**src/rtl/synapse_pkg.sv**
```systemverilog
// -----------------------------------------------------------------------------
// synapse_pkg
// Shared types and constants for the synapse scheduler block.
//   cur_t        : 18-bit two's complement synapse current / weight type
//   CUR_MAX/MIN  : clamp bounds used when SYN_SATURATE_EN is defined
//   state_t      : scheduler FSM state encoding
// -----------------------------------------------------------------------------
package synapse_pkg;

    localparam int CUR_W = 18;

    typedef logic signed [CUR_W-1:0] cur_t;

    localparam cur_t CUR_MAX = 18'sh1FFFF;   //  131071
    localparam cur_t CUR_MIN = 18'sh20000;   // -131072

    typedef enum logic [2:0] {
        ST_IDLE  = 3'd0,
        ST_DECAY = 3'd1,
        ST_ACCUM = 3'd2,
        ST_WAIT  = 3'd3,
        ST_WRITE = 3'd4,
        ST_DONE  = 3'd5
    } state_t;

endpackage

```
**src/rtl/synapse_sat_add.sv**
```systemverilog
// -----------------------------------------------------------------------------
// synapse_sat_add
// Single 18-bit two's complement adder/subtractor shared by the decay and
// accumulate steps of the scheduler.
//   a, b : signed 18-bit operands
//   sub  : 1 -> y = a - b, 0 -> y = a + b
//   y    : signed 18-bit result
// Build option: SYN_SATURATE_EN defined -> result clamps to [CUR_MIN, CUR_MAX];
// undefined (default) -> result wraps modulo 2^18.
// -----------------------------------------------------------------------------
module synapse_sat_add
    import synapse_pkg::*;
(
    input  logic signed [17:0] a,
    input  logic signed [17:0] b,
    input  logic               sub,
    output logic signed [17:0] y
);

`ifdef SYN_SATURATE_EN
    // One guard bit: overflow shows up as the top two bits disagreeing.
    logic signed [18:0] wide;

    assign wide = sub ? ({a[17], a} - {b[17], b}) : ({a[17], a} + {b[17], b});

    always_comb begin
        if (wide[18] != wide[17]) begin
            y = wide[18] ? CUR_MIN : CUR_MAX;
        end else begin
            y = wide[17:0];
        end
    end
`else
    assign y = sub ? (a - b) : (a + b);
`endif

endmodule

```
**src/rtl/synapse_scheduler.sv**
```systemverilog
// -----------------------------------------------------------------------------
// synapse_scheduler
// Per-timestep synapse current update. On an accepted tick every synapse i is
// decayed (v - v>>>DECAY_SHIFT), the weight of each active presynaptic input is
// fetched from an external memory and accumulated, and the result is written
// back and reported on cur_valid/cur_idx/cur_val.
//
// Ports
//   clock      : sole clock, rising edge
//   reset      : synchronous, active-high
//   tick       : start one timestep (accepted only in IDLE)
//   spikes     : presynaptic spike vector, sampled on the accepted tick
//   wt_rd      : weight read strobe (combinational, ACCUM cycles only)
//   wt_addr    : weight address i*NUM_PRE + j, holds last value when idle
//   wt_data    : weight, valid exactly one cycle after wt_rd
//   busy       : high from the cycle after an accepted tick until done
//   done       : one-cycle pulse at end of timestep
//   cur_valid  : one-cycle pulse per synapse write-back
//   cur_idx    : index of written synapse
//   cur_val    : new current of written synapse
//   overrun    : sticky, set by a tick arriving while not IDLE
//   fsm_state  : current FSM state (debug visibility, encoding of state_t)
//
// Handshake: wt_rd is a one-cycle request with no back-pressure; the memory
// must present wt_data on the cycle immediately following the strobe.
//
// Build option: SYN_SATURATE_EN (see synapse_sat_add) selects saturating
// arithmetic; default is wrapping.
// -----------------------------------------------------------------------------
module synapse_scheduler
    import synapse_pkg::*;
#(
    parameter int NUM_SYN     = 8,
    parameter int NUM_PRE     = 3,
    parameter int DECAY_SHIFT = 4
) (
    input  logic                               clock,
    input  logic                               reset,
    input  logic                               tick,
    input  logic [NUM_PRE-1:0]                 spikes,
    output logic                               wt_rd,
    output logic [$clog2(NUM_SYN*NUM_PRE)-1:0] wt_addr,
    input  logic signed [17:0]                 wt_data,
    output logic                               busy,
    output logic                               done,
    output logic                               cur_valid,
    output logic [$clog2(NUM_SYN)-1:0]         cur_idx,
    output logic signed [17:0]                 cur_val,
    output logic                               overrun,
    output logic [2:0]                         fsm_state
);

    localparam int ADDR_W = $clog2(NUM_SYN*NUM_PRE);
    localparam int IDX_W  = $clog2(NUM_SYN);
    localparam int J_W    = $clog2(NUM_PRE+1);

    state_t             state;
    cur_t               v [NUM_SYN];
    cur_t               acc;
    logic [IDX_W-1:0]   i;
    logic [J_W-1:0]     j;
    logic [NUM_PRE-1:0] spikes_q;
    logic [ADDR_W-1:0]  addr_q;

    // Shared adder operands: DECAY computes v[i] - (v[i] >>> DECAY_SHIFT),
    // WAIT computes acc + wt_data.
    cur_t               add_a;
    cur_t               add_b;
    logic               add_sub;
    cur_t               add_y;
    cur_t               v_i;

    logic [NUM_PRE-1:0] spk_sh;
    logic               spk_j;
    logic               j_end;
    logic [ADDR_W-1:0]  rd_addr;

    assign v_i     = v[i];
    // Shift rather than index so j == NUM_PRE never addresses past the vector.
    assign spk_sh  = spikes_q >> j;
    assign spk_j   = spk_sh[0];
    assign j_end   = (j == J_W'(NUM_PRE));
    assign rd_addr = ADDR_W'(i) * ADDR_W'(NUM_PRE) + ADDR_W'(j);

    always_comb begin
        add_a   = acc;
        add_b   = wt_data;
        add_sub = 1'b0;
        if (state == ST_DECAY) begin
            add_a   = v_i;
            add_b   = v_i >>> DECAY_SHIFT;
            add_sub = 1'b1;
        end
    end

    synapse_sat_add u_add (
        .a   (add_a),
        .b   (add_b),
        .sub (add_sub),
        .y   (add_y)
    );

    // The strobe must coincide with the ACCUM cycle so data lands in WAIT;
    // the address register only remembers the last issued address.
    assign wt_rd     = (state == ST_ACCUM) && !j_end && spk_j;
    assign wt_addr   = wt_rd ? rd_addr : addr_q;
    assign fsm_state = state;

    always_ff @(posedge clock) begin
        if (reset) begin
            state     <= ST_IDLE;
            acc       <= '0;
            i         <= '0;
            j         <= '0;
            spikes_q  <= '0;
            addr_q    <= '0;
            busy      <= 1'b0;
            done      <= 1'b0;
            cur_valid <= 1'b0;
            cur_idx   <= '0;
            cur_val   <= '0;
            overrun   <= 1'b0;
            for (int k = 0; k < NUM_SYN; k++) begin
                v[k] <= '0;
            end
        end else begin
            done      <= 1'b0;
            cur_valid <= 1'b0;

            if (tick && (state != ST_IDLE)) begin
                overrun <= 1'b1;
            end
            if (wt_rd) begin
                addr_q <= rd_addr;
            end

            case (state)
                ST_IDLE: begin
                    if (tick) begin
                        spikes_q <= spikes;
                        i        <= '0;
                        busy     <= 1'b1;
                        state    <= ST_DECAY;
                    end
                end
                ST_DECAY: begin
                    acc   <= add_y;
                    j     <= '0;
                    state <= ST_ACCUM;
                end
                ST_ACCUM: begin
                    if (j_end) begin
                        state <= ST_WRITE;
                    end else if (spk_j) begin
                        state <= ST_WAIT;
                    end else begin
                        j <= j + 1'b1;
                    end
                end
                ST_WAIT: begin
                    acc   <= add_y;
                    j     <= j + 1'b1;
                    state <= ST_ACCUM;
                end
                ST_WRITE: begin
                    v[i]      <= acc;
                    cur_idx   <= i;
                    cur_val   <= acc;
                    cur_valid <= 1'b1;
                    if (i == IDX_W'(NUM_SYN-1)) begin
                        state <= ST_DONE;
                    end else begin
                        i     <= i + 1'b1;
                        state <= ST_DECAY;
                    end
                end
                ST_DONE: begin
                    done  <= 1'b1;
                    busy  <= 1'b0;
                    state <= ST_IDLE;
                end
                default: state <= ST_IDLE;
            endcase
        end
    end

endmodule
```
**config.mk**
```make
export PLATFORM = asap7
export DESIGN_NAME = synapse_scheduler
export DESIGN_NICKNAME = d
export VERILOG_FILES = /design/src/rtl/synapse_pkg.sv /design/src/rtl/synapse_sat_add.sv /design/src/rtl/synapse_scheduler.sv
export SDC_FILE = /design/constraint.sdc
export NUM_CORES = 1
export LEC_CHECK = 0
export ABC_AREA = 1
export ABC_CLOCK_PERIOD_IN_PS = 738
export BUFFER_PORTS_ARGS = -buffer_cell BUFx2_ASAP7_75t_R
export CELL_PAD_IN_SITES_DETAIL_PLACEMENT = 1
export CELL_PAD_IN_SITES_GLOBAL_PLACEMENT = 1
export CORE_MARGIN = 2.5
export CORE_UTILIZATION = 49
export CORNER = TC
export DETAILED_ROUTE_END_ITERATION = 8
export PLACE_DENSITY = 0.88
export SYNTH_ARGS = -nofsm -noshare
export SYNTH_HDL_FRONTEND = slang
export SYNTH_SLANG_ARGS = --single-unit
```
**constraint.sdc**
```tcl
# times in ps, capacitances in fF
create_clock -name clock -period 738 [get_ports clock]
set_input_delay 36.9 -clock clock [delete_from_list [all_inputs] [get_ports clock]]
set_output_delay 36.9 -clock clock [all_outputs]
set_load 10 [all_outputs]
```
==> flow_summary_export.csv, run 1 <==
group,metric,value,unit
status,status,"finished, final reports clean",
global_routing,grt_overflow,0,
global_routing,grt_pass1_wl,6360,um
floorplan,core,343,um2
global_routing,grt_use_total,8.61,%
synthesis,synth_area,172,um2
drt,wl_per_cell,2.62,um
drt,viasPerCell,8.08,
cells_and_area,drive_gt1_share,21.5,%
place,gp_congestion,0.578,
floorplan,rows,68,
setup_path,r2r_slack,95,ps
clocking,cts_max_path_buffers,3,
timing,setup_viol,0,
synthesis,synth-xor-area-share,2.18,%
timing,final.min_clock_period,643,ps
setup_path,r2r_end,"acc[17]",
synthesis,netlist_instances,1428,
clocking,cts_made_buffers,25,
synthesis,ys_seq_area_share,34.8,%
timing,relSlewSlack,14.3,%
clocking,path_clk_slew,17,ps
cells_and_area,syn2layout_area_growth,3.91,%
floorplan,io_pins,58,
drt,antenna_left,0,
worst_hold_path,hold_path_end,"spikes_q[0]",
synthesis,synth_nets,1456,
cells_and_area,fin_util,52.2,%
timing,grt_setup_unrepaired,"no",
worst_hold_path,holdPathStages,4,
floorplan,initial_core_util,50.3,%
clocking,clk_root_buffer_cell,"BUFx4",
synthesis,yosys.area_share.simple,17.9,%
timing,fmax,1.55,GHz
floorplan,dieArea,564,um2
setup_path,slowest_stage,"DFFHQNx1",
clocking,cts.sinks,206,
synthesis,ys_warn_count,1,
setup_path,worst_path_most_repeated_cell,"AOI21x1",
setup_path,required,819,ps
floorplan,fp.dieH,23.8,um
worst_hold_path,min_from,"spikes[0]",
clocking,htree_levels,1,
setup_path,crit_type,"flop to flop",
synthesis,synth-compound-area-share,32.1,%
power,cellPowerDensity,5000,nW/um2
timing,fin_crit_sh,87.2,%
cells_and_area,n_antenna_cell,0,
setup_path,cp-start-kind,"flop",
setup_path,crit_fanout,46,
clocking,cts_tree,"done",
setup_path,path_cells,"AND3x4, INVx8, AOI21x1, AOI21x1, NAND2x1, AND3x1, NOR2x1, FAx1, FAx1, OAI21x1, NOR2x1, OAI21x1, AOI21x1, NAND2x2, NOR2x1, NOR2x1, AOI21x1, AOI21x1",
drt,vias,12800,
place,dp_hpwl,2750,um
drt,drt_wl_total,4150,um
clocking,clk_latency,101,ps
drt,drc_errors,0,
global_routing,grt_max_degree,82,
timing,final-max-slew-violation-count,0,
synthesis,synth_comb_area_leader,"compound AO/OA/AOI/OAI gates",
place,port_buffers,57,
worst_hold_path,hold_class,"primary input to flop",
timing,finalHoldViolations,0,
power,leakage,164,nW
drt,dr.pass1.iters,4,
job,maxCapViolCount,0,
setup_path,r2r-start,"fsm_state[2]",
synthesis,yosys_register_bits,206,
timing,worst_slew_pin_slew,274,ps
floorplan,die_x,23.8,um
setup_path,cpPeakStageDelay,89,ps
timing,setup-tns-final,0,ps
clocking,cts_post_setup_buffers_inserted,0,
cells_and_area,nNetsFinal,1460,
setup_path,r2r_cells,18,
synthesis,avgSynthCellArea,0.121,um2
drt,drt_iter0_drc,285,
synthesis,ys_types,42,
global_routing,grt_pass1_vias,12000,
setup_path,cp.arrival,725,ps
timing,fin_skew,8.73,ps
synthesis,yosys.area_share.adder,0.626,%
power,ir_drop,0.00158,V
setup_path,endpoint_kind,"flop",
==> per-stage QoR <==
stage / worst slack (ps) / cell area [um2] / total power, mW / hold slack, ps / std cells
after CTS: 117 / 179 / 0.896 / 0.00256 / 1579
after global placement: 130 / 172 / 0.638 / 61.5 / 1530
final: 94.6 / 179 / 0.896 / 3.38 / 1581
after global routing: 78.3 / 179 / 0.920 / 0.228 / 1581
after detailed placement: 118 / 172 / 0.642 / 61.9 / 1530
after floorplan: 181 / 172 / 0.614 / 56.3 / 1428
==> logic make-up after synthesis <==
| kind of cell | Yosys count |
|---|---|
| compound gates | 499 |
| buf+inv | 374 |
| simple gates | 320 |
| flops | 206 |
| xor+xnor | 23 |
| fa+ha+maj | 6 |
==> layout make-up <==
cell class	instances	area [um2]
inverter	274	12.4
clock buffer	39	5.70
tap	136	3.97
fill	2336	164
clock inverter	1	0.117
multi-input combinational	848	91.1
sequential	206	60.1
timing repair buffer	77	5.80
==> what timing repair did <==
| item | in CTS | in global routing |
|---|---|---|
| hold buffers | 9 | 2 |
| hold endpoints to repair | 9 | 2 |
| endpoints found under the setup margin | 0 | 0 |
| resized for setup | 0 | 0 |
==> where the power goes <==
group | switching, mW | internal [mW]
sequential | 0.00607 | 0.348
clock | 0.119 | 0.143
combinational | 0.179 | 0.101
total | 0.304 | 0.592
==> cells in the final DEF, fill, tap and decap left out, types with 4 or more instances in the layout <==
master    instances
AND2x2           53
AND3x1           20
AO21x1           79
AO22x1           18
AO32x1          128
AOI21x1         113
BUFx2            76
BUFx3             8
BUFx8            22
DFFHQNx1        205
FAx1              4
INVx1           264
INVx2             4
NAND2x1         109
NAND3x1          24
NOR2x1           84
NOR2x2            6
OA211x2          12
OA21x2           79
OAI21x1          61
OR2x2             4
OR3x1            10
XNOR2x1           5
XOR2x2           16
==> routing by layer <==
metal	wire (um)	part of all wire (%)	up-vias	GRT usage [%]
M7	0	0	-	0
M6	0	0	0	0
M5	100	2.4	0	1.22
M4	454	11	94	1.69
M3	2140	52	764	18.9
M2	1460	35	7146	19.4
M1	-	-	4767	-
==> how the worst max path moves through the flow <==
stage | startpoint | end | slack (ps) | cells past startpoint
6_report | fsm_state[2] | acc[17] | 95 | 18
5_1_grt | fsm_state[2] | acc[17] | 78 | 18
4_1_cts | fsm_state[2] | acc[17] | 117 | 18
3_5_place_dp | fsm_state[2] | acc[17] | 118 | 18
3_3_place_gp | fsm_state[2] | acc[17] | 130 | 18
2_1_floorplan | flop | acc[13] | 181 | 22
==> state kept, by name (all words and copies together) (netlist names), named ones only <==
name and count:
acc 18, addr_q 5, busy 1, cur_idx 3, cur_val 18, cur_valid 1
done 1, fsm_state 3, i 3, j 2, overrun 1, spikes_q 3
v 144
==> cells in the mapped netlist <==
master / number / share of area [%]
AO22x1: 18 / 1.4
OA211x2: 12 / 0.81
AOI22x1: 2 / 0.17
AOI211x1: 3 / 0.30
NAND3x2: 1 / 0.17
OR4x1: 1 / 0.059
OR3x1: 10 / 0.51
AND2x4: 3 / 0.25
BUFx6f: 7 / 0.59
NOR2x1: 84 / 4.3
OR2x2: 4 / 0.20
BUFx2: 77 / 3.3
INVx1: 264 / 6.7
XNOR2x2: 2 / 0.19
AO32x1: 128 / 8.7
OA21x2: 79 / 4.7
OA22x2: 1 / 0.085
AND2x2: 53 / 2.7
AND3x1: 20 / 1.0
INVx2: 4 / 0.14
MAJx2: 2 / 0.15
BUFx3: 7 / 0.36
BUFx4f: 5 / 0.34
XOR2x2: 16 / 1.5
AND3x4: 1 / 0.12
INVx4: 1 / 0.051
AO21x1: 79 / 4.0
NOR2x2: 6 / 0.51
BUFx12f: 4 / 0.61
FAx1: 4 / 0.47
OAI22x1: 2 / 0.17
DFFHQNx1: 206 / 35
NAND2x2: 3 / 0.25
NAND2x1: 109 / 5.5
AOI221x1: 1 / 0.12
NAND3x1: 24 / 2.2
XNOR2x1: 5 / 0.51
OAI21x1: 61 / 4.1
AOI21x1: 113 / 7.6
INVx8: 2 / 0.17
INVx3: 3 / 0.13
AND4x1: 1 / 0.059
==> worst max-delay path: cells and delay by family (launching register included) <==
kind / cells / cell delay, ps
AO/OA/AOI/OAI: 7 / 150
adder cells (fa/ha/maj): 2 / 83
buffers and inverters: 1 / 40
flip-flops: 1 / 89
AND/OR/NAND/NOR: 8 / 224
(Power assumes the default switching activity.)
==> run 2, diff against run 1 <==
Settings changed: MAX_ROUTING_LAYER from default to M5.
==> run 2 against run 1 <==
Clock power increased by 8.0%. Wire length increased by 1.2%. Design area increased by 0.42%. Die area unchanged. Hold slack improved by 1.1 ps. Clock-buffer cell count increased by 6. Via count decreased by 0.92%. Highest routed layer unchanged. Clock skew decreased by 0.52 ps. Critical path depth unchanged.
==> flow_summary_export.csv, run 2 (synthesis results as in run 1) <==
group,metric,value,unit
timing,setup-tns-final,0,ps
timing,worst_slew_pin_slew,275,ps
floorplan,rows,68,
drt,drc_errors,0,
setup_path,r2r-start,"fsm_state[2]",
drt,antenna_left,0,
clocking,cts_made_buffers,25,
setup_path,worst_path_most_repeated_cell,"AOI21x1",
cells_and_area,nNetsFinal,1460,
clocking,path_clk_slew,17,ps
clocking,htree_levels,1,
clocking,cts_post_setup_buffers_inserted,0,
clocking,holdBufCountCts,9,
setup_path,cpPeakStageDelay,88,ps
place,port_buffers,57,
timing,fin_skew,8.21,ps
setup_path,endpoint_kind,"flop",
setup_path,cp-start-kind,"flop",
cells_and_area,mostFrequentLayoutCell,"INVx1",
timing,worst_slack,82.2,ps
status,status,"finished, final reports clean",
cells_and_area,n_antenna_cell,0,
setup_path,required,819,ps
power,leakage,165,nW
setup_path,slowest_stage,"DFFHQNx1",
worst_hold_path,min_from,"spikes[2]",
power,ir_drop,0.00138,V
floorplan,io_pins,58,
setup_path,crit_fanout,46,
worst_hold_path,holdPathStages,4,
setup_path,path_delay_family,"simple AND/OR/NAND/NOR gates",
setup_path,worstPathBufferInverterCount,1,
place,place_ws,111,ps
timing,relSlewSlack,13.9,%
drt,vias,12700,
drt,viasPerCell,7.97,
job,maxCapViolCount,0,
drt,drt_iter0_drc,269,
clocking,cts_tree,"done",
setup_path,crit_type,"flop to flop",
place,dp.cells,1530,
timing,final-max-slew-violation-count,0,
timing,finalHoldViolations,0,
timing,whs,4.53,ps
worst_hold_path,hold_path_end,"spikes_q[2]",
cells_and_area,reg_top3,"v x144, acc x18, cur_val x18",
global_routing,grt_pass1_vias,11800,
power,cellPowerDensity,5100,nW/um2
clocking,clk_root_buffer_cell,"BUFx4",
place,gp_congestion,0.633,
cells_and_area,fillers,2369,
cells_and_area,regMostFlops,"v",
drt,drt_wl_total,4200,um
floorplan,core,343,um2
timing,fmax,1.52,GHz
clocking,clk_latency,100,ps
setup_path,cp.arrival,736,ps
place,dp_hpwl,2780,um
global_routing,grt_use_total,11.3,%
floorplan,initial_core_util,50.3,%
global_routing,grt_pass1_wl,6370,um
setup_path,r2r_cells,18,
floorplan,fp.dieH,23.8,um
timing,fin_crit_sh,88.9,%
cells_and_area,drive_gt1_share,21.8,%
setup_path,r2r_end,"acc[17]",
global_routing,grt_max_degree,82,
cells_and_area,layout_common_cells,"264 x INVx1, 205 x DFFHQNx1, 128 x AO32x1, 113 x AOI21x1, 109 x NAND2x1",
clocking,cts.sinks,206,
clocking,cts-resized-gates,0,
cells_and_area,syn2layout_area_growth,4.34,%
setup_path,r2r_slack,82,ps
setup_path,path_cells,"AND3x4, INVx8, AOI21x1, AOI21x1, NAND2x1, AND3x1, NOR2x1, FAx1, FAx1, OAI21x1, NOR2x1, OAI21x1, AOI21x1, NAND2x2, NOR2x1, NOR2x1, AOI21x1, AOI21x1",
floorplan,dieArea,564,um2
floorplan,die_x,23.8,um
clocking,cts_max_path_buffers,3,
timing,final.min_clock_period,656,ps
power,total_power,0.918,mW
timing,setup_viol,0,
timing,grt_setup_unrepaired,"no",
worst_hold_path,hold_class,"primary input to flop",
cells_and_area,stdcell_count,1587,
cells_and_area,largest_reg_flops,144,
drt,wl_per_cell,2.65,um
global_routing,grt_overflow,0,
drt,dr.pass1.iters,4,
[run 2: worst reg2reg max path, stage delays in order, from the launching register on]
cell	delay, ps
DFFHQNx1	88
AND3x4	65
INVx8	61
AOI21x1	61
AOI21x1	28
NAND2x1	39
AND3x1	33
NOR2x1	16
FAx1	42
FAx1	41
OAI21x1	19
NOR2x1	20
OAI21x1	21
AOI21x1	21
NAND2x2	19
NOR2x1	18
NOR2x1	16
AOI21x1	12
AOI21x1	17
[run 2: final cells by class]
type                    instances  area [um2]  share of cell area [%]
flip-flops and latches        206        60.1                    33.4
clock buffers                  45        6.49                    3.61
well taps                     136        3.97                    2.20
repair buffers                 77        5.80                    3.23
inverters                     274        12.4                    6.88
multi-input cells             848        91.1                    50.6
clock inverters                 1      0.0729                  0.0405
[run 2: through the flow]
| step | utilization (%) | area, um2 |
|---|---|---|
| finish | 52.4 | 180 |
| global placement | 50.3 | 172 |
| CTS | 52.4 | 180 |
| floorplan | - | 172 |
| detailed placement | 50.3 | 172 |
| global route | 52.4 | 180 |
[run 2: power breakdown]
part           leakage [nW]  internal, mW  switching (mW)
Combinational           111         0.101           0.180
Sequential             45.3         0.348         0.00612
Clock                  8.55         0.161           0.122
[run 2: how the worst max path moves through the flow]
stage / from / end / slack [ps] / cells after the start
after floorplan: flop / acc[13] / 181 / 22
after global placement: fsm_state[2] / acc[17] / 128 / 18
after detailed placement: fsm_state[2] / acc[17] / 111 / 18
after CTS: fsm_state[2] / acc[17] / 107 / 18
after global routing: fsm_state[2] / acc[17] / 65 / 18
final: fsm_state[2] / acc[17] / 82 / 18
[run 2: layer usage]
metal  GRT usage, %  wire [um]  up-vias
M4             1.99        432       99
M1                -          -     4775
M5             1.04         98        0
M7                -          0        -
M6                -          0        0
M2             19.3       1470     7066
M3             19.2       2190      713
